This design was run with modified .lib files in place of the original ASAP7 PDK's. Gate delays, capacitances and power were changed (see the excerpt below), so these are not the results of the original ASAP7. The PDK's .lef, .gds and wire RC files are unchanged.

File: src/rtl/csa_pkg.sv
// Shared definitions for the carry-save-to-binary resolver: state encoding,
// chunk-count helper and default sizing.
package csa_pkg;

  typedef enum logic [1:0] {
    S_IDLE = 2'd0,
    S_RUN  = 2'd1,
    S_DONE = 2'd2
  } csa_state_e;

  localparam logic [1:0] ST_IDLE = 2'(S_IDLE);
  localparam logic [1:0] ST_RUN  = 2'(S_RUN);
  localparam logic [1:0] ST_DONE = 2'(S_DONE);

  // Number of CHUNK-bit slices covering one (NN+1)-bit redundant word.
  function automatic int unsigned nchunk(input int unsigned nn, input int unsigned chunk);
    return (nn + chunk) / chunk;
  endfunction

  // Counter width; a single-slice resolver still needs a one-bit counter.
  function automatic int unsigned cnt_width(input int unsigned n);
    return (n > 1) ? $clog2(n) : 1;
  endfunction

  localparam int unsigned NN_DEF     = 16;
  localparam int unsigned CHUNK_DEF  = 4;
  localparam int unsigned NCHUNK_DEF = nchunk(NN_DEF, CHUNK_DEF);
  localparam int unsigned CNT_W_DEF  = cnt_width(NCHUNK_DEF);

endpackage

File: src/rtl/csa_resolver_if.sv
// Valid/ready bundle between the compressor tree, the resolver and its consumer.
interface csa_resolver_if #(
  parameter int unsigned NN = csa_pkg::NN_DEF
);
  logic          in_valid;
  logic          in_ready;
  logic [NN:0]   in_sum;
  logic [NN:0]   in_carry;
  logic          out_valid;
  logic          out_ready;
  logic [NN+1:0] out_result;

  modport master (
    output in_valid, in_sum, in_carry, out_ready,
    input  in_ready, out_valid, out_result
  );

  modport slave (
    input  in_valid, in_sum, in_carry, out_ready,
    output in_ready, out_valid, out_result
  );
endinterface

File: src/rtl/csa_chunk_add.sv
// Combinational W-bit slice adder with carry in/out.
module csa_chunk_add #(
  parameter int unsigned W = 4
) (
  input  logic [W-1:0] a,
  input  logic [W-1:0] b,
  input  logic         cin,
  output logic [W-1:0] sum_c,
  output logic         cout_c
);
  assign {cout_c, sum_c} = (W+1)'(a) + (W+1)'(b) + (W+1)'(cin);
endmodule

File: src/rtl/csa_resolver.sv
// Multi-cycle resolver: adds a latched (sum, carry) pair CHUNK bits per cycle
// and presents the exact NN+2-bit binary result behind a valid/ready handshake.
module csa_resolver
  import csa_pkg::*;
#(
  parameter int unsigned NN    = NN_DEF,
  parameter int unsigned CHUNK = CHUNK_DEF
) (
  input  logic           clk,
  input  logic           rst,
  csa_resolver_if.slave  bus
);
  localparam int unsigned RW  = NN + 2;
  localparam int unsigned NCH = nchunk(NN, CHUNK);
  localparam int unsigned PW  = NCH * CHUNK;
  localparam int unsigned CW  = cnt_width(NCH);

  logic [1:0]       state_q, state_d;
  logic [PW-1:0]    sum_q, sum_d;
  logic [PW-1:0]    car_q, car_d;
  logic             cy_q, cy_d;
  logic [CW-1:0]    cnt_q, cnt_d;
  logic [RW-1:0]    res_q, res_d;
  logic             in_ready_q, in_ready_d;
  logic             out_valid_q, out_valid_d;

  logic [CHUNK-1:0] a_c, b_c, s_c;
  logic             co_c;
  logic             last_c;

  // Operands are zero-padded to whole slices, so the narrow top slice needs no special case.
  assign a_c    = CHUNK'(sum_q >> (32'(cnt_q) * CHUNK));
  assign b_c    = CHUNK'(car_q >> (32'(cnt_q) * CHUNK));
  assign last_c = (cnt_q == CW'(NCH - 1));

  csa_chunk_add #(.W(CHUNK)) u_add (
    .a      (a_c),
    .b      (b_c),
    .cin    (cy_q),
    .sum_c  (s_c),
    .cout_c (co_c)
  );

  always_comb begin
    state_d     = state_q;
    sum_d       = sum_q;
    car_d       = car_q;
    cy_d        = cy_q;
    cnt_d       = cnt_q;
    res_d       = res_q;
    in_ready_d  = in_ready_q;
    out_valid_d = out_valid_q;
    case (state_q)
      ST_IDLE: begin
        if (bus.in_valid) begin
          sum_d      = PW'(bus.in_sum);
          car_d      = PW'(bus.in_carry);
          cy_d       = 1'b0;
          cnt_d      = '0;
          res_d      = '0;
          in_ready_d = 1'b0;
          state_d    = ST_RUN;
        end
      end
      ST_RUN: begin
        // Slices land in disjoint, pre-cleared bit ranges; the final carry only on the last slice.
        res_d = res_q | RW'(((PW+1)'({last_c & co_c, s_c})) << (32'(cnt_q) * CHUNK));
        cy_d  = co_c;
        cnt_d = cnt_q + CW'(1);
        if (last_c) begin
          out_valid_d = 1'b1;
          state_d     = ST_DONE;
        end
      end
      ST_DONE: begin
        if (bus.out_ready) begin
          out_valid_d = 1'b0;
          in_ready_d  = 1'b1;
          state_d     = ST_IDLE;
        end
      end
      default: begin
        out_valid_d = 1'b0;
        in_ready_d  = 1'b1;
        state_d     = ST_IDLE;
      end
    endcase
  end

  always_ff @(posedge clk or posedge rst) begin
    if (rst) begin
      state_q     <= ST_IDLE;
      sum_q       <= '0;
      car_q       <= '0;
      cy_q        <= 1'b0;
      cnt_q       <= '0;
      res_q       <= '0;
      in_ready_q  <= 1'b1;
      out_valid_q <= 1'b0;
    end else begin
      state_q     <= state_d;
      sum_q       <= sum_d;
      car_q       <= car_d;
      cy_q        <= cy_d;
      cnt_q       <= cnt_d;
      res_q       <= res_d;
      in_ready_q  <= in_ready_d;
      out_valid_q <= out_valid_d;
    end
  end

  assign bus.in_ready   = in_ready_q;
  assign bus.out_valid  = out_valid_q;
  assign bus.out_result = res_q;

endmodule
File: src/flat_wrapper.sv
// flat-port wrapper written by rule: the top's interface ports become plain ports
module csa_resolver_flat import csa_pkg::*;
#(
  parameter int unsigned NN    = NN_DEF,
  parameter int unsigned CHUNK = CHUNK_DEF
)
  (clk, rst, bus_in_valid, bus_in_sum, bus_in_carry, bus_out_ready, bus_in_ready, bus_out_valid, bus_out_result);
  csa_resolver_if #(.NN(NN)) bus_i ();
  input  logic clk;
  input  logic rst;
  input wire logic [$bits(bus_i.in_valid)-1:0] bus_in_valid;
  input wire logic [$bits(bus_i.in_sum)-1:0] bus_in_sum;
  input wire logic [$bits(bus_i.in_carry)-1:0] bus_in_carry;
  input wire logic [$bits(bus_i.out_ready)-1:0] bus_out_ready;
  output wire logic [$bits(bus_i.in_ready)-1:0] bus_in_ready;
  output wire logic [$bits(bus_i.out_valid)-1:0] bus_out_valid;
  output wire logic [$bits(bus_i.out_result)-1:0] bus_out_result;
  assign bus_i.in_valid = bus_in_valid;
  assign bus_i.in_sum = bus_in_sum;
  assign bus_i.in_carry = bus_in_carry;
  assign bus_i.out_ready = bus_out_ready;
  assign bus_in_ready = bus_i.in_ready;
  assign bus_out_valid = bus_i.out_valid;
  assign bus_out_result = bus_i.out_result;
  csa_resolver #(.NN(NN), .CHUNK(CHUNK)) u_core (.clk(clk), .rst(rst), .bus(bus_i));
endmodule
File: config.mk
export PLATFORM = asap7
export DESIGN_NAME = csa_resolver_flat
export DESIGN_NICKNAME = d
export VERILOG_FILES = /design/src/rtl/csa_pkg.sv /design/src/rtl/csa_resolver_if.sv /design/src/rtl/csa_chunk_add.sv /design/src/rtl/csa_resolver.sv /design/src/flat_wrapper.sv
export SDC_FILE = /design/constraint.sdc
export NUM_CORES = 1
export LEC_CHECK = 0
export ABC_CLOCK_PERIOD_IN_PS = 524
export BUFFER_PORTS_ARGS = -buffer_cell BUFx2_ASAP7_75t_R
export CORE_MARGIN = 1
export CORE_UTILIZATION = 36
export CORNER = TC
export DETAILED_ROUTE_END_ITERATION = 16
export GPL_ROUTABILITY_DRIVEN = 0
export PLACE_DENSITY = 0.55
export RECOVER_POWER = 25
export SLEW_MARGIN = 15
export SYNTH_ARGS = -nofsm -noshare
export SYNTH_HDL_FRONTEND = slang
export SYNTH_HIERARCHICAL = 1
export SYNTH_MINIMUM_KEEP_SIZE = 0
export SYNTH_SLANG_ARGS = --single-unit
export TC_NLDM_LIB_FILES = /design/modified/asap7sc7p5t_AO_RVT_TT_nldm_211120.lib /design/modified/asap7sc7p5t_INVBUF_RVT_TT_nldm_220122.lib /design/modified/asap7sc7p5t_OA_RVT_TT_nldm_211120.lib /design/modified/asap7sc7p5t_SIMPLE_RVT_TT_nldm_211120.lib /design/modified/asap7sc7p5t_SEQ_RVT_TT_nldm_220123.lib
File: constraint.sdc
# times in ps, capacitances in fF
create_clock -name clk -period 524 [get_ports clk]
set_input_delay 52.4 -clock clk [delete_from_list [all_inputs] [get_ports clk]]
set_output_delay 52.4 -clock clk [all_outputs]
set_load 5 [all_outputs]
File: asap7_excerpts/config.mk
# Excerpt of asap7/config.mk
# A value set with ?= is a default, which the design's own settings replace.
export DONT_USE_CELLS          = *x1p*_ASAP7* *xp*_ASAP7*
export DONT_USE_CELLS          += SDF* ICG*
export PLACE_DENSITY ?= 0.60
export MIN_ROUTING_LAYER       ?= M2
export MIN_CLK_ROUTING_LAYER   ?= M4
export MAX_ROUTING_LAYER       ?= M7
File: asap7_excerpts/tech.lef
# Excerpt of asap7/lef/asap7_tech_1x_201209.lef
LAYER M1
  TYPE ROUTING ;
  DIRECTION VERTICAL ;
  PITCH 0.036 ;
  WIDTH 0.018 ;
END M1
LAYER M2
  TYPE ROUTING ;
  DIRECTION HORIZONTAL ;
  WIDTH 0.018 ;
  PITCH 0.045 0.036 ;
END M2
LAYER M3
  TYPE ROUTING ;
  DIRECTION VERTICAL ;
  PITCH 0.036 ;
  WIDTH 0.018 ;
END M3
LAYER M4
  TYPE ROUTING ;
  DIRECTION HORIZONTAL ;
  PITCH 0.048 ;
  WIDTH 0.024 ;
END M4
LAYER M5
  TYPE ROUTING ;
  DIRECTION VERTICAL ;
  PITCH 0.048 ;
  WIDTH 0.024 ;
END M5
LAYER M6
  TYPE ROUTING ;
  DIRECTION HORIZONTAL ;
  PITCH 0.064 ;
  WIDTH 0.032 ;
END M6
LAYER M7
  TYPE ROUTING ;
  DIRECTION VERTICAL ;
  PITCH 0.064 ;
  WIDTH 0.032 ;
  TYPE ROUTING ;
  DIRECTION VERTICAL ;
END M7
# Excerpt of asap7/lef/asap7sc7p5t_28_R_1x_220121a.lef
SITE asap7sc7p5t
  CLASS CORE ;
  SIZE 0.054 BY 0.270 ;
END asap7sc7p5t
File: asap7_excerpts/setRC.tcl
# Excerpt of asap7/setRC.tcl
# Resistance in kohm and capacitance in fF, per um of wire. Final timing uses extracted values instead.
set_layer_rc -layer M2 -resistance 4.62311E-02 -capacitance 1.84542E-01
set_layer_rc -layer M3 -resistance 3.63251E-02 -capacitance 1.53955E-01
set_layer_rc -layer M4 -resistance 2.03083E-02 -capacitance 1.89434E-01
set_layer_rc -layer M5 -resistance 1.93005E-02 -capacitance 1.71593E-01
set_layer_rc -layer M6 -resistance 1.18619E-02 -capacitance 1.76146E-01
set_layer_rc -layer M7 -resistance 1.25311E-02 -capacitance 1.47030E-01
set_wire_rc -signal -resistance 3.23151E-02 -capacitance 1.73323E-01
set_wire_rc -clock -resistance 5.13971E-02 -capacitance 1.44549E-01
File: asap7_excerpts/modified/cells.lib
/* Modified .lib (not the original ASAP7 values) */
/* An excerpt, not the whole library; the values are the modified ones that the flow read. It holds,
   for a selection of cell families, the type with the most instances after synthesis of run 1. Some
   cells of the worst setup path after layout of run 1 are included. Some of that path's arcs have
   their delay table, with only the index points near the path's slews and loads. Where several
   tables fit an arc's edges, the slowest sets its delay; tables that set no delay on this path are
   left out. Further tables are examples, with their first few index points only. All files have the
   units and conditions of the first. Other cells, attributes and tables are omitted. */
/* /design/modified/asap7sc7p5t_AO_RVT_TT_nldm_211120.lib (modified) */
library (asap7sc7p5t_AO_RVT_TT_nldm_211120) {
  delay_model : table_lookup;
  capacitive_load_unit (1,ff);
  leakage_power_unit : "1pW";
  time_unit : "1ps";
  voltage_unit : "1V";
  input_threshold_pct_fall : 50;
  input_threshold_pct_rise : 50;
  nom_voltage : 0.7;
  output_threshold_pct_fall : 50;
  output_threshold_pct_rise : 50;
  slew_lower_threshold_pct_fall : 10;
  slew_lower_threshold_pct_rise : 10;
  slew_upper_threshold_pct_fall : 90;
  slew_upper_threshold_pct_rise : 90;
  lu_table_template (delay_template_7x7_x1) {
    variable_1 : input_net_transition;
    variable_2 : total_output_net_capacitance;
  }
  cell (AO21x1_ASAP7_75t_R) {
    area : 0.08748;
    leakage_power () {
      value : 145.6;
    }
    pin (Y) {
      direction : output;
      function : "(A1 * A2) + (B)";
      timing () {
        related_pin : "A1";
        timing_sense : positive_unate;
        timing_type : combinational;
        cell_rise (delay_template_7x7_x1) {
          index_1 ("5, 10, 20");
          index_2 ("0.72, 1.44, 2.88");
          values ( \
            "13.2945, 15.9039, 20.6454", \
            "14.1779, 16.786, 21.5232", \
            "15.8006, 18.4114, 23.1582" \
          );
        }
      }
    }
    pin (A1) {
      direction : input;
      capacitance : 0.505983;
    }
    pin (A2) {
      direction : input;
      capacitance : 0.518718;
    }
    pin (B) {
      direction : input;
      capacitance : 0.519371;
    }
  }
}
/* /design/modified/asap7sc7p5t_INVBUF_RVT_TT_nldm_220122.lib (modified) */
library (asap7sc7p5t_INVBUF_RVT_TT_nldm_211120) {
  lu_table_template (delay_template_7x7_x1) {
    variable_1 : input_net_transition;
    variable_2 : total_output_net_capacitance;
  }
  cell (BUFx2_ASAP7_75t_R) {
    area : 0.0729;
    leakage_power () {
      value : 193.725;
    }
    pin (Y) {
      direction : output;
      function : "A";
      timing () {
        related_pin : "A";
        timing_sense : positive_unate;
        timing_type : combinational;
        cell_rise (delay_template_7x7_x1) {
          index_1 ("5, 10");
          index_2 ("1.44, 2.88");
          values ( \
            "9.25511, 11.0671", \
            "10.2266, 12.0006" \
          );
        }
      }
    }
    pin (A) {
      direction : input;
      capacitance : 0.577021;
    }
  }
  cell (INVx1_ASAP7_75t_R) {
    area : 0.04374;
    leakage_power () {
      value : 77.2498;
    }
    pin (Y) {
      direction : output;
      function : "!A";
    }
    pin (A) {
      direction : input;
      capacitance : 0.551736;
    }
  }
  cell (INVx2_ASAP7_75t_R) {
    area : 0.05832;
    pin (Y) {
      direction : output;
      function : "!A";
      timing () {
        related_pin : "A";
        timing_sense : negative_unate;
        timing_type : combinational;
        cell_rise (delay_template_7x7_x1) {
          index_1 ("80, 160");
          index_2 ("11.52, 23.04, 46.08");
          values ( \
            "30.1666, 43.3877, 68.805", \
            "41.4859, 59.1965, 86.0966" \
          );
        }
      }
    }
    pin (A) {
      direction : input;
      capacitance : 1.0616;
    }
  }
}
/* /design/modified/asap7sc7p5t_OA_RVT_TT_nldm_211120.lib (modified) */
library (asap7sc7p5t_OA_RVT_TT_nldm_211120) {
  lu_table_template (delay_template_7x7_x1) {
    variable_1 : input_net_transition;
    variable_2 : total_output_net_capacitance;
  }
  power_lut_template (power_template_7x7_x1) {
    variable_1 : input_transition_time;
    variable_2 : total_output_net_capacitance;
  }
  cell (OA21x2_ASAP7_75t_R) {
    area : 0.10206;
    leakage_power () {
      value : 218.721;
    }
    pin (Y) {
      direction : output;
      function : "(A1 * B) + (A2 * B)";
      timing () {
        related_pin : "A2";
        timing_sense : positive_unate;
        timing_type : combinational;
        cell_rise (delay_template_7x7_x1) {
          index_1 ("5, 10");
          index_2 ("1.44, 2.88");
          values ( \
            "20.2838, 23.9197", \
            "21.7393, 25.3764" \
          );
        }
      }
      internal_power () {
        related_pin : "B";
        when : "(!A1 * A2)";
        rise_power (power_template_7x7_x1) {
          index_1 ("5, 10");
          index_2 ("1.44, 2.88, 5.76");
          values ( \
            "0.16305, 0.17093, 0.178924", \
            "0.159574, 0.167216, 0.175415" \
          );
        }
      }
    }
    pin (A1) {
      direction : input;
      capacitance : 0.460388;
    }
    pin (A2) {
      direction : input;
      capacitance : 0.48546;
    }
    pin (B) {
      direction : input;
      capacitance : 0.475303;
    }
  }
}
/* /design/modified/asap7sc7p5t_SIMPLE_RVT_TT_nldm_211120.lib (modified) */
library (asap7sc7p5t_SIMPLE_RVT_TT_nldm_211120) {
  lu_table_template (delay_template_7x7_x1) {
    variable_1 : input_net_transition;
    variable_2 : total_output_net_capacitance;
  }
  power_lut_template (power_template_7x7_x1) {
    variable_1 : input_transition_time;
    variable_2 : total_output_net_capacitance;
  }
  cell (AND3x1_ASAP7_75t_R) {
    area : 0.08748;
    leakage_power () {
      value : 119.904;
    }
    pin (Y) {
      direction : output;
      function : "(A * B * C)";
      timing () {
        related_pin : "A";
        timing_sense : positive_unate;
        timing_type : combinational;
        cell_rise (delay_template_7x7_x1) {
          index_1 ("10, 20");
          index_2 ("0.72, 1.44");
          values ( \
            "12.2955, 14.3252", \
            "13.8145, 15.7859" \
          );
        }
      }
    }
    pin (A) {
      direction : input;
      capacitance : 0.495394;
    }
    pin (B) {
      direction : input;
      capacitance : 0.464533;
    }
    pin (C) {
      direction : input;
      capacitance : 0.463924;
    }
  }
  cell (MAJx2_ASAP7_75t_R) {
    area : 0.13122;
    leakage_power () {
      value : 285.129;
    }
    pin (Y) {
      direction : output;
      function : "(A * B) + (A * C) + (B * C)";
      timing () {
        related_pin : "C";
        timing_sense : positive_unate;
        timing_type : combinational;
        when : "(!A * B)";
        cell_fall (delay_template_7x7_x1) {
          index_1 ("5, 10, 20");
          index_2 ("1.44, 2.88");
          values ( \
            "23.0372, 26.0559", \
            "24.4183, 27.4406", \
            "26.8652, 29.8883" \
          );
        }
      }
    }
    pin (A) {
      direction : input;
      capacitance : 0.675308;
    }
    pin (B) {
      direction : input;
      capacitance : 1.27431;
    }
    pin (C) {
      direction : input;
      capacitance : 1.08368;
    }
  }
  cell (NAND2x1_ASAP7_75t_R) {
    area : 0.08748;
    leakage_power () {
      value : 156.013;
    }
    pin (Y) {
      direction : output;
      function : "(!A) + (!B)";
      timing () {
        related_pin : "A";
        timing_sense : negative_unate;
        timing_type : combinational;
        cell_rise (delay_template_7x7_x1) {
          index_1 ("5, 10, 20");
          index_2 ("0.72, 1.44, 2.88");
          values ( \
            "7.47151, 9.60574, 13.7684", \
            "8.7066, 10.9109, 15.0597", \
            "11.3405, 13.5032, 17.7034" \
          );
        }
      }
      internal_power () {
        related_pin : "B";
        rise_power (power_template_7x7_x1) {
          index_1 ("5, 10");
          index_2 ("0.72, 1.44, 2.88");
          values ( \
            "0.290843, 0.302412, 0.311783", \
            "0.2794, 0.288465, 0.29895" \
          );
        }
      }
    }
    pin (A) {
      direction : input;
      capacitance : 0.891165;
    }
    pin (B) {
      direction : input;
      capacitance : 0.891298;
    }
  }
  cell (NOR2x1_ASAP7_75t_R) {
    area : 0.08748;
    leakage_power () {
      value : 189.565;
    }
    pin (Y) {
      direction : output;
      function : "(!A * !B)";
      timing () {
        related_pin : "B";
        timing_sense : negative_unate;
        timing_type : combinational;
        cell_fall (delay_template_7x7_x1) {
          index_1 ("10, 20");
          index_2 ("0.72, 1.44, 2.88");
          values ( \
            "6.43323, 8.19461, 11.6758", \
            "8.29429, 10.5322, 14.1056" \
          );
        }
      }
    }
    pin (A) {
      direction : input;
      capacitance : 1.09148;
    }
    pin (B) {
      direction : input;
      capacitance : 1.10873;
    }
  }
  cell (OR2x2_ASAP7_75t_R) {
    area : 0.08748;
    leakage_power () {
      value : 169.71;
    }
    pin (Y) {
      direction : output;
      function : "(A) + (B)";
    }
    pin (A) {
      direction : input;
      capacitance : 0.602993;
    }
    pin (B) {
      direction : input;
      capacitance : 0.619709;
    }
  }
  cell (OR3x1_ASAP7_75t_R) {
    area : 0.08748;
    pin (Y) {
      direction : output;
      function : "(A) + (B) + (C)";
      timing () {
        related_pin : "B";
        timing_sense : positive_unate;
        timing_type : combinational;
        cell_fall (delay_template_7x7_x1) {
          index_1 ("5, 10");
          index_2 ("1.44, 2.88");
          values ( \
            "16.4455, 19.5819", \
            "17.0428, 20.1898" \
          );
        }
      }
    }
    pin (A) {
      direction : input;
      capacitance : 0.703896;
    }
    pin (B) {
      direction : input;
      capacitance : 0.658144;
    }
    pin (C) {
      direction : input;
      capacitance : 0.658484;
    }
  }
  cell (TIEHIx1_ASAP7_75t_R) {
    area : 0.04374;
    leakage_power () {
      value : 1.25387;
    }
    pin (H) {
      direction : output;
      function : "1";
    }
  }
  cell (XNOR2x1_ASAP7_75t_R) {
    area : 0.17496;
    pin (Y) {
      direction : output;
      function : "(A * B) + (!A * !B)";
      timing () {
        related_pin : "B";
        timing_sense : negative_unate;
        timing_type : combinational;
        when : "!A";
        cell_rise (delay_template_7x7_x1) {
          index_1 ("5, 10, 20");
          index_2 ("0.72, 1.44, 2.88");
          values ( \
            "7.18818, 9.25641, 13.2845", \
            "8.16699, 10.2441, 14.289", \
            "9.92097, 12.1401, 16.1831" \
          );
        }
      }
    }
    pin (A) {
      direction : input;
      capacitance : 1.45878;
    }
    pin (B) {
      direction : input;
      capacitance : 1.4557;
    }
  }
  cell (XNOR2x2_ASAP7_75t_R) {
    area : 0.16038;
    leakage_power () {
      value : 544.035;
    }
    pin (Y) {
      direction : output;
      function : "(A * B) + (!A * !B)";
    }
    pin (A) {
      direction : input;
      capacitance : 0.933749;
    }
    pin (B) {
      direction : input;
      capacitance : 0.902734;
    }
  }
}
/* /design/modified/asap7sc7p5t_SEQ_RVT_TT_nldm_220123.lib (modified) */
library (asap7sc7p5t_SEQ_RVT_TT_nldm_220123) {
  lu_table_template (delay_template_7x7) {
    variable_1 : input_net_transition;
    variable_2 : total_output_net_capacitance;
  }
  power_lut_template (passive_power_template_7x1) {
    variable_1 : input_transition_time;
  }
  cell (DFFASRHQNx1_ASAP7_75t_R) {
    area : 0.37908;
    leakage_power () {
      value : 458.802;
    }
    pin (QN) {
      direction : output;
      function : "IQN";
      timing () {
        related_pin : "CLK";
        timing_sense : non_unate;
        timing_type : rising_edge;
        cell_fall (delay_template_7x7) {
          index_1 ("5, 10, 20");
          index_2 ("11.52, 23.04, 46.08");
          values ( \
            "68.5142, 94.4948, 144.801", \
            "69.676, 95.6539, 145.958", \
            "71.9305, 97.9091, 148.214" \
          );
        }
      }
    }
    pin (CLK) {
      direction : input;
      capacitance : 0.453641;
      internal_power () {
        when : "(!D * !RESETN * !SETN * !QN)";
        rise_power (passive_power_template_7x1) {
          index_1 ("5, 10, 20");
          values ( \
            "0.213611, 0.211286, 0.207382" \
          );
        }
      }
    }
    pin (D) {
      direction : input;
      capacitance : 0.550445;
    }
    pin (RESETN) {
      direction : input;
      capacitance : 0.724994;
    }
    pin (SETN) {
      direction : input;
      capacitance : 1.05786;
    }
    ff (IQN,IQNN) {
      clear : "!SETN";
      clocked_on : "CLK";
      next_state : "!D";
      preset : "!RESETN";
    }
  }
}
# results with the modified .lib
* Cells and area after synthesis of run 1, for the excerpt's cell types
** Instances and area
- DFFASRHQNx1 :: count 60, area 22.745 µm²
- NAND2x1 :: count 58, area 5.074 µm²
- OA21x2 :: count 43, area 4.389 µm²
- INVx1 :: count 32, area 1.400 µm²
- BUFx2 :: count 14, area 1.021 µm²
- AND3x1 :: count 10, area 0.875 µm²
- AO21x1 :: count 9, area 0.787 µm²
- NOR2x1 :: count 5, area 0.437 µm²
- OR2x2 :: count 5, area 0.437 µm²
- OR3x1 :: count 5, area 0.437 µm²
- MAJx2 :: count 4, area 0.525 µm²
- INVx2 :: count 4, area 0.233 µm²
- XNOR2x2 :: count 3, area 0.481 µm²
- XNOR2x1 :: count 1, area 0.175 µm²
- TIEHIx1 :: count 1, area 0.044 µm²
- other types (14) :: count 44, area 5.628 µm²
- total :: count 298, area 44.688 µm²

* Slew, load and delay along the final worst setup path of run 1
Extracted parasitics: loads include the wires, and delays are computed at the effective capacitance, not at the whole load.
** Start of the path
- Kind :: register to register
- Launch clock arrival :: 31.6 ps
** Arcs
- DFFASRHQNx1 :: arc CLK -> QN, edge in and out rise -> fall, wire delay to the input 0.0 ps, input transition 11.3 ps, output load 24.38 fF, arc delay 95.6 ps
- INVx2 :: arc A -> Y, edge in and out fall -> rise, wire delay to the input 6.2 ps, input transition 128.1 ps, output load 14.60 fF, arc delay 40.5 ps
- OR3x1 :: arc B -> Y, edge in and out rise -> rise, wire delay to the input 2.1 ps, input transition 53.4 ps, output load 3.04 fF, arc delay 18.0 ps
- NOR2x1 :: arc B -> Y, edge in and out rise -> fall, wire delay to the input 0.4 ps, input transition 16.6 ps, output load 0.74 fF, arc delay 7.7 ps
- OR3x1 :: arc B -> Y, edge in and out fall -> fall, wire delay to the input 0.1 ps, input transition 9.6 ps, output load 2.29 fF, arc delay 18.8 ps
- FAx1 :: arc B -> CON, edge in and out fall -> rise, wire delay to the input 0.1 ps, input transition 12.3 ps, output load 2.16 fF, arc delay 29.1 ps
- INVx4 :: arc A -> Y, edge in and out rise -> fall, wire delay to the input 0.2 ps, input transition 47.8 ps, output load 2.83 fF, arc delay 7.4 ps
- MAJx2 :: arc C -> Y, edge in and out fall -> fall, wire delay to the input 0.2 ps, input transition 8.5 ps, output load 1.26 fF, arc delay 23.6 ps
- MAJx2 :: arc C -> Y, edge in and out fall -> fall, wire delay to the input 0.1 ps, input transition 9.8 ps, output load 1.47 fF, arc delay 24.4 ps
- XNOR2x1 :: arc B -> Y, edge in and out fall -> rise, wire delay to the input 0.1 ps, input transition 10.4 ps, output load 2.36 fF, arc delay 12.8 ps
- AND3x1 :: arc A -> Y, edge in and out rise -> rise, wire delay to the input 0.2 ps, input transition 19.8 ps, output load 0.64 fF, arc delay 13.5 ps
- OA21x2 :: arc A2 -> Y, edge in and out rise -> rise, wire delay to the input 0.1 ps, input transition 6.6 ps, output load 0.59 fF, arc delay 18.6 ps
** At the end point
- Arrival :: 351.3 ps
- Required time :: 542.6 ps
- Slack :: 191.3 ps

# results with the modified .lib
==> flow_summary_export.csv, run 1 <==
group,metric,value,unit
pwr,p_int,0.000484,W
detailed_routing,antenna_left,0,
detailed_routing,drt_pass1_iterations,3,
global_route,overflow,0,
critical_path,rrSetupSlack,191,ps
sta,max_slew.worst_pin.slew,178,ps
die,fp.dieH,13.1,um
clock_network,cts_tree,"done",
die,start_util,37.4,%
clock_network,clockBufferDepth,2,
logic_synthesis,yosys_warnings,34,
logic_synthesis,synth_seq_cells,60,
pwr,p_comb_share,56.3,%
final_layout,fin_cells,490,
critical_path,rr_endpoint,"u_core/bus.out_result[15]$_DFFE_PP0P_",
logic_synthesis,synthDistinctLibCells,29,
pwr,power_frac_clock,14.5,%
logic_synthesis,synthCells,298,
clock_network,cts.sinks,60,
detailed_routing,routed-wl-m4,57,um
logic_synthesis,syn_avg_cell_area,0.150,um2
die,dieArea,173,um2
critical_path,critical_path.max_fanout,29,
critical_path,worstPathRequired,543,ps
clock_network,postCtsResizedCells,0,
place,place_area,51.7,um2
flow_run,max_cap_violations,0,
sta,max_freq,3010,MHz
detailed_routing,vias,2930,
detailed_routing,wl,821,um
place,dp_hpwl,599,um
pwr,p_leak,50.0,nW
sta,fin_skew,2.31,ps
logic_synthesis,ys_seq_area_share,50.9,%
critical_path,rr_worst_depth,11,
critical_path,critical_path_class,"reg2reg",
clock_network,cts_buffers,9,
final_layout,diodes,0,
clock_network,cts-root-buf,"BUFx4",
critical_path,cp-start-kind,"flip-flop",
place,port_buffers,57,
place,dpl_worst_slack,193,ps
detailed_routing,drtIter0Drc,63,
clock_network,htreeDepth,3,
die,coreArea,120,um2
min_path,holdCritStartpoint,"u_core/bus.in_ready$_DFFE_PP1P_",
sta,maxSlewHeadroom,44.4,%
global_route,globalRouteTotalUtil,6.14,%
pwr,worst_ir_drop_vdd,0.00558,V
global_route,grt_pass1_wl,1370,um
clock_network,clk_pin_slew,11,ps
pwr,power_frac_seq,29.3,%
sta,setup_viol,0,
logic_synthesis,syn_area,44.7,um2
die,io_pins,58,
min_path,min_to,"u_core/bus.in_ready$_DFFE_PP1P_",
sta,setup_ws,191,ps
final_layout,drive_above_1_share,39.0,%
detailed_routing,remaining_drc_errors,0,
final_layout,nets,445,
critical_path,r2r-start,"u_core/cnt_q[0]$_DFFE_PP0P_",
logic_synthesis,synthTopCellsByArea,"DFFASRHQNx1, NAND2x1, OA21x2",
pwr,cellPowerDensity,15100,nW/um2
clock_network,hold_buffers,0,
sta,finalMaxSlewViolations,0,
die,dieWidth,13.1,um
detailed_routing,routedWlPerCell,1.68,um
die,std_cell_rows,40,
critical_path,worstPathArrival,351,ps
place,place_inst,474,
run_status,outcome,"completed",
clock_network,clkLatencyLatePin,32,ps
final_layout,area.growth.synth_to_final,20.6,%
clock_network,cts_setup_buffers,0,
pwr,switching_power,0.000329,W
sta,setup_tns,0,ps
critical_path,end_kind,"flip-flop",
sta,min_period,333,ps
min_path,hp-class,"reg2reg",
logic_synthesis,synth_top_area_share,50.9,%
sta,period_share,63.5,%
detailed_routing,viasPerCell,5.98,
pwr,p_total,0.000813,W
global_route,grt_pass1_vias,2796,
sta,finalHoldViolCount,0,
logic_synthesis,yosysTopAreaCell,"DFFASRHQNx1",
detailed_routing,wirelength_m2,362,um
detailed_routing,wl_m3,364,um
sta,rsz0062_at_grt,"false",
global_route,grt_max_degree,73,
min_path,hold_depth,1,
pwr,p_sw_share,40.5,%
final_layout,finalInstanceArea,53.9,um2
-- power by group through the flow --
stage               clock network, W  registers (W)  logic, W
finish                      0.000118       0.000238  0.000457
global route                0.000124       0.000243  0.000484
CTS                         0.000120       0.000239  0.000462
detailed placement                 0       0.000241  0.000461
global placement                   0       0.000242  0.000456
floorplan                          0       0.000220  0.000442
-- critical path, cell delays in order, from the launching register on --
cell and delay, ps:
DFFASRHQNx1 96, INVx2 41, OR3x1 18, NOR2x1 8
OR3x1 19, FAx1 29, INVx4 7, MAJx2 24
MAJx2 24, XNOR2x1 13, AND3x1 14, OA21x2 19
-- cell usage after synthesis (all sizes together) --
cell type  instances
TIEHI              1
NOR2               5
AND5               3
OAI22              1
NAND2             58
AOI21              1
OA211              4
OR5                1
AND3              10
AO21               9
MAJ                4
OR3                5
FA                 2
AO33               6
AND2               9
XNOR2              4
OR2                5
INV               37
AO32               2
BUF               22
OA21              43
DFFASRHQN         60
AO22               6
-- area by class of cell --
type,count,area [um2]
tie cells,60,2.62
clock inverters,1,0.0729
multi-input cells,178,18.0
well taps,80,2.33
clock buffers,15,2.08
repair buffers,59,4.33
fillers,641,65.7
inverters,37,1.72
flip-flops and latches,60,22.7
-- logic make-up after synthesis --
kind of cell	after synthesis	synth area share [%]
compound gates	72	17.7
xor+xnor	4	1.47
fa+ha+maj	6	2.09
buf+inv	59	8.74
flops	60	50.9
other cells	1	0.0979
simple gates	96	19.1
-- metrics by stage --
stage          util (%)  hold slack, ps
3_3_place_gp       43.3            38.3
4_1_cts            45.1            38.3
6_report           45.1            38.1
5_1_grt            45.1            38.7
3_5_place_dp       43.3            38.4
2_1_floorplan         -            36.8
-- metal layers --
metal  up-vias  part of all wire (%)  track usage (%)
M6           0                     0                0
M4          39                   6.9             2.03
M1        1122                     -                -
M2        1624                    44             14.5
M5           0                   4.5             2.89
M3         145                    44             11.0
M7           -                     0                0
-- worst max-delay path by stage --
| stage | cells past startpoint | endpoint | start |
|---|---|---|---|
| floorplan | 11 | u_core/bus.out_result[15]$_DFFE_PP0P_ | u_core/cnt_q[0]$_DFFE_PP0P_ |
| global placement | 11 | u_core/bus.out_result[7]$_DFFE_PP0P_ | u_core/cnt_q[0]$_DFFE_PP0P_ |
| detailed placement | 11 | u_core/bus.out_result[15]$_DFFE_PP0P_ | u_core/cnt_q[0]$_DFFE_PP0P_ |
| CTS | 11 | u_core/bus.out_result[15]$_DFFE_PP0P_ | u_core/cnt_q[0]$_DFFE_PP0P_ |
| global route | 11 | u_core/bus.out_result[15]$_DFFE_PP0P_ | u_core/cnt_q[0]$_DFFE_PP0P_ |
| finish | 11 | u_core/bus.out_result[15]$_DFFE_PP0P_ | u_core/cnt_q[0]$_DFFE_PP0P_ |
-- state kept, by name, indices dropped and copies added (netlist names) --
name                   count
u_core/bus.out_result     18
u_core/car_q              17
u_core/sum_q              17
u_core/cnt_q               3
u_core/state_q             2
u_core/bus.in_ready        1
u_core/bus.out_valid       1
u_core/cy_q                1
-- layout by cell type, fill, tap and decap left out, types with 3 or more instances in the layout --
cell type,n
OR2x2,5
DFFASRHQNx1,60
BUFx2,57
INVx1,32
BUFx4,9
BUFx10,4
AND5x1,3
TIEHIx1,60
OR3x1,5
AO22x2,6
OA211x2,4
AND2x2,9
NAND2x1,58
AO33x2,6
OA21x2,43
NOR2x1,5
XNOR2x2,3
INVx2,4
AND3x1,10
MAJx2,4
AO21x1,9
(Power assumes the default switching activity.)
==> inputs of run 2 (changes only) <==
--- a/config.mk
+++ b/config.mk
@@ -5,14 +5,15 @@
 export SDC_FILE = /design/constraint.sdc
 export NUM_CORES = 1
 export LEC_CHECK = 0
-export ABC_CLOCK_PERIOD_IN_PS = 524
+export ABC_AREA = 1
+export ABC_CLOCK_PERIOD_IN_PS = 290
 export BUFFER_PORTS_ARGS = -buffer_cell BUFx2_ASAP7_75t_R
 export CORE_MARGIN = 1
 export CORE_UTILIZATION = 36
 export CORNER = TC
 export DETAILED_ROUTE_END_ITERATION = 16
 export GPL_ROUTABILITY_DRIVEN = 0
-export PLACE_DENSITY = 0.55
+export PLACE_DENSITY = 0.56
 export RECOVER_POWER = 25
 export SLEW_MARGIN = 15
 export SYNTH_ARGS = -nofsm -noshare
==> constraint.sdc (replaced) <==
# times in ps, capacitances in fF
create_clock -name clk -period 290 [get_ports clk]
set_input_delay 29 -clock clk [delete_from_list [all_inputs] [get_ports clk]]
set_output_delay 29 -clock clk [all_outputs]
set_load 5 [all_outputs]
# results with the modified .lib
==> run 2 against run 1 <==
Effect of this change:
- worst setup slack lost 150 ps
- critical path type unchanged
- count of clock-buffer cells in the layout shrank 2
- wire length grew 7.2%
- highest routed layer unchanged
- register-to-register slack lost 150 ps
- critical endpoint is now u_core/bus.out_result[10]$_DFFE_PP0P_
- sequential share of layout area shrank 3.0 points
- synthesized cell count grew 13%
- die area grew 7.7%
- combinational power grew 110%
==> flow_summary_export.csv, run 2 <==
group,metric,value,unit
sta,finalMaxSlewViolations,0,
logic_synthesis,syn_area,48.7,um2
detailed_routing,wl,880,um
detailed_routing,antenna_left,0,
clock_network,cts-root-buf,"BUFx4",
logic_synthesis,synth-adder-area-share,0.838,%
clock_network,cts_setup_buffers,0,
place,place_inst,523,
logic_synthesis,ys_dominant_reg_cell,"DFFASRHQNx1",
logic_synthesis,synth_xor_area_share,1.38,%
die,fp.dieH,13.6,um
place,port_buffers,57,
sta,max_freq,4080,MHz
die,coreArea,131,um2
flow_run,max_cap_violations,0,
clock_network,clkLatencyLatePin,33,ps
die,std_cell_rows,42,
critical_path,r2r-start,"u_core/cnt_q[0]$_DFFE_PP0P_",
logic_synthesis,synth_comb_area_leader,"simple AND/OR/NAND/NOR gates",
run_status,outcome,"completed",
final_layout,fin_cells,539,
logic_synthesis,synthTopCellsByCount,"DFFASRHQNx1, AOI21x1, NOR2x1",
sta,finalHoldViolCount,0,
detailed_routing,drtIter0Drc,58,
die,io_pins,58,
pwr,cellPowerDensity,27000,nW/um2
logic_synthesis,yosys_warnings,34,
detailed_routing,routedWlPerCell,1.63,um
logic_synthesis,synth_seq_cells,60,
die,start_util,37.2,%
sta,max_slew.worst_pin.slew,197,ps
global_route,grt_pass1_wl,1450,um
global_route,grt_max_degree,72,
logic_synthesis,yosysMostFrequentCell,"DFFASRHQNx1",
die,dieWidth,13.6,um
critical_path,critical_path_class,"reg2reg",
pwr,p_leak,54.7,nW
final_layout,mostFrequentLayoutCells,"DFFASRHQNx1, TIEHIx1, BUFx2, AOI21x1, NOR2x1",
logic_synthesis,async_flop_share,100,%
detailed_routing,vias,3088,
sta,maxSlewHeadroom,38.4,%
clock_network,cts.sinks,60,
logic_synthesis,synth-compound-area-share,14.4,%
critical_path,end_kind,"flip-flop",
detailed_routing,viasPerCell,5.73,
final_layout,nets,490,
logic_synthesis,synthCells,337,
clock_network,hold_buffers,0,
clock_network,postCtsResizedCells,0,
pwr,worst_ir_drop_vdd,0.00697,V
final_layout,diodes,0,
critical_path,cp-start-kind,"flip-flop",
sta,hold_ws,7.47,ps
min_path,hp-class,"in2reg",
logic_synthesis,syn_avg_cell_area,0.145,um2
critical_path,worstPathArrival,265,ps
clock_network,clockBufferDepth,2,
logic_synthesis,synth-simple-area-share,28.5,%
die,dieArea,186,um2
sta,setup_viol,0,
logic_synthesis,synthTopCellsByArea,"DFFASRHQNx1, AOI21x1, NOR2x1",
sta,min_period,245,ps
critical_path,worstPathRequired,310,ps
critical_path,cp-startpoint,"u_core/cnt_q[0]$_DFFE_PP0P_",
clock_network,cts_tree,"done",
sta,fin_skew,2.57,ps
clock_network,cts_buffers,9,
sta,period_share,84.5,%
final_layout,drive_above_1_share,26.2,%
place,dp_hpwl,674,um
sta,rsz0062_at_grt,"false",
final_layout,area.growth.synth_to_final,19.2,%
min_path,holdCritStartpoint,"bus_in_carry[5]",
global_route,grt_pass1_vias,2992,
sta,setup_tns,0,ps
logic_synthesis,yosysTopAreaCell,"DFFASRHQNx1",
logic_synthesis,synth_top_area_share,46.7,%
critical_path,critical_path.max_fanout,22,
clock_network,htreeDepth,3,
global_route,overflow,0,
logic_synthesis,synthDistinctLibCells,28,
detailed_routing,remaining_drc_errors,0,
clock_network,clk_pin_slew,11,ps
detailed_routing,drt_pass1_iterations,3,
final_layout,num-fill-cells,746,
logic_synthesis,ys_seq_area_share,46.7,%
final_layout,largest_register_ffs,18,
global_route,globalRouteTotalUtil,6.31,%
==> run 2: changes by cell type in the layout (fill, tap and decap cells not counted), moves of 5 or more <==
cell | before | now
AND3x1 | 10 | 15
NAND2x1 | 58 | 29
OA21x2 | 43 | 0
AO22x2 | 6 | 0
NAND3x1 | 0 | 7
AOI21x1 | 1 | 51
AO21x1 | 9 | 4
AO33x2 | 6 | 0
OR3x1 | 5 | 25
NOR2x1 | 5 | 38
AND2x2 | 9 | 33
==> run 2: final cells by class <==
type | instances | area (um2) | area share, %
Sequential cell | 60 | 22.7 | 39.2
Multi-Input combinational cell | 219 | 22.0 | 37.9
Timing Repair Buffer | 61 | 4.49 | 7.73
Tie cell | 60 | 2.62 | 4.52
Tap cell | 84 | 2.45 | 4.22
Inverter | 39 | 1.90 | 3.26
Clock buffer | 13 | 1.71 | 2.94
Clock inverter | 3 | 0.190 | 0.326
==> run 2: stage by stage <==
| stage | util (%) | worst slack (ps) | total power (W) | cell area (um2) |
|---|---|---|---|---|
| CTS | 44.3 | 45.7 | 0.00158 | 58.1 |
| finish | 44.3 | 44.8 | 0.00157 | 58.1 |
| global route | 44.3 | 36.4 | 0.00164 | 58.1 |
| detailed placement | 42.9 | 45.1 | 0.00139 | 56.2 |
| global placement | 42.9 | 48.8 | 0.00138 | 56.2 |
| floorplan | - | 64.4 | 0.00130 | 51.3 |
==> run 2: cell families after synthesis <==
family          Yosys count
simple gates            152
compound gates           61
fa+ha+maj                 2
xor+xnor                  4
flops                    60
buf+inv                  57
other cells               1
==> run 2: final timing paths <==
kind,slack (ps),cells after the start,to
worst max-delay path,45,13,u_core/bus.out_result[10]$_DFFE_PP0P_
worst min-delay path,7,3,u_core/car_q[5]$_DFFE_PP0P_
worst max register to register,45,13,u_core/bus.out_result[10]$_DFFE_PP0P_
worst min register to register,37,1,u_core/sum_q[2]$_DFFE_PP0P_
max in group asynchronous,196,3,u_core/bus.in_ready$_DFFE_PP1P_
min in group asynchronous,37,3,u_core/bus.out_result[6]$_DFFE_PP0P_
==> run 2: critical path, stage by stage (launching register included) <==
cell and delay (ps):
DFFASRHQNx1 41, BUFx3 15, INVx2 18, NAND2x1 9
AND3x1 8, OR3x1 18, FAx1 29, INVx4 8
FAx1 17, INVx1 9, XOR2x2 24, NAND2x1 7
OR3x1 16, AOI21x1 9
==> run 2: where the power goes <==
part           switching, W  internal, W
Combinational      0.000527     0.000435
Sequential        0.0000899     0.000325
Clock             0.0000899     0.000103
==> run 2: routing by layer <==
metal | wire length [um] | global-route usage [%] | up-vias
M1 | - | - | 1228
M2 | 354 | 13.8 | 1703
M5 | 34 | 2.24 | 0
M4 | 67 | 3.00 | 35
M3 | 424 | 12.1 | 122
M6 | 0 | 0 | 0
M7 | 0 | 0 | -
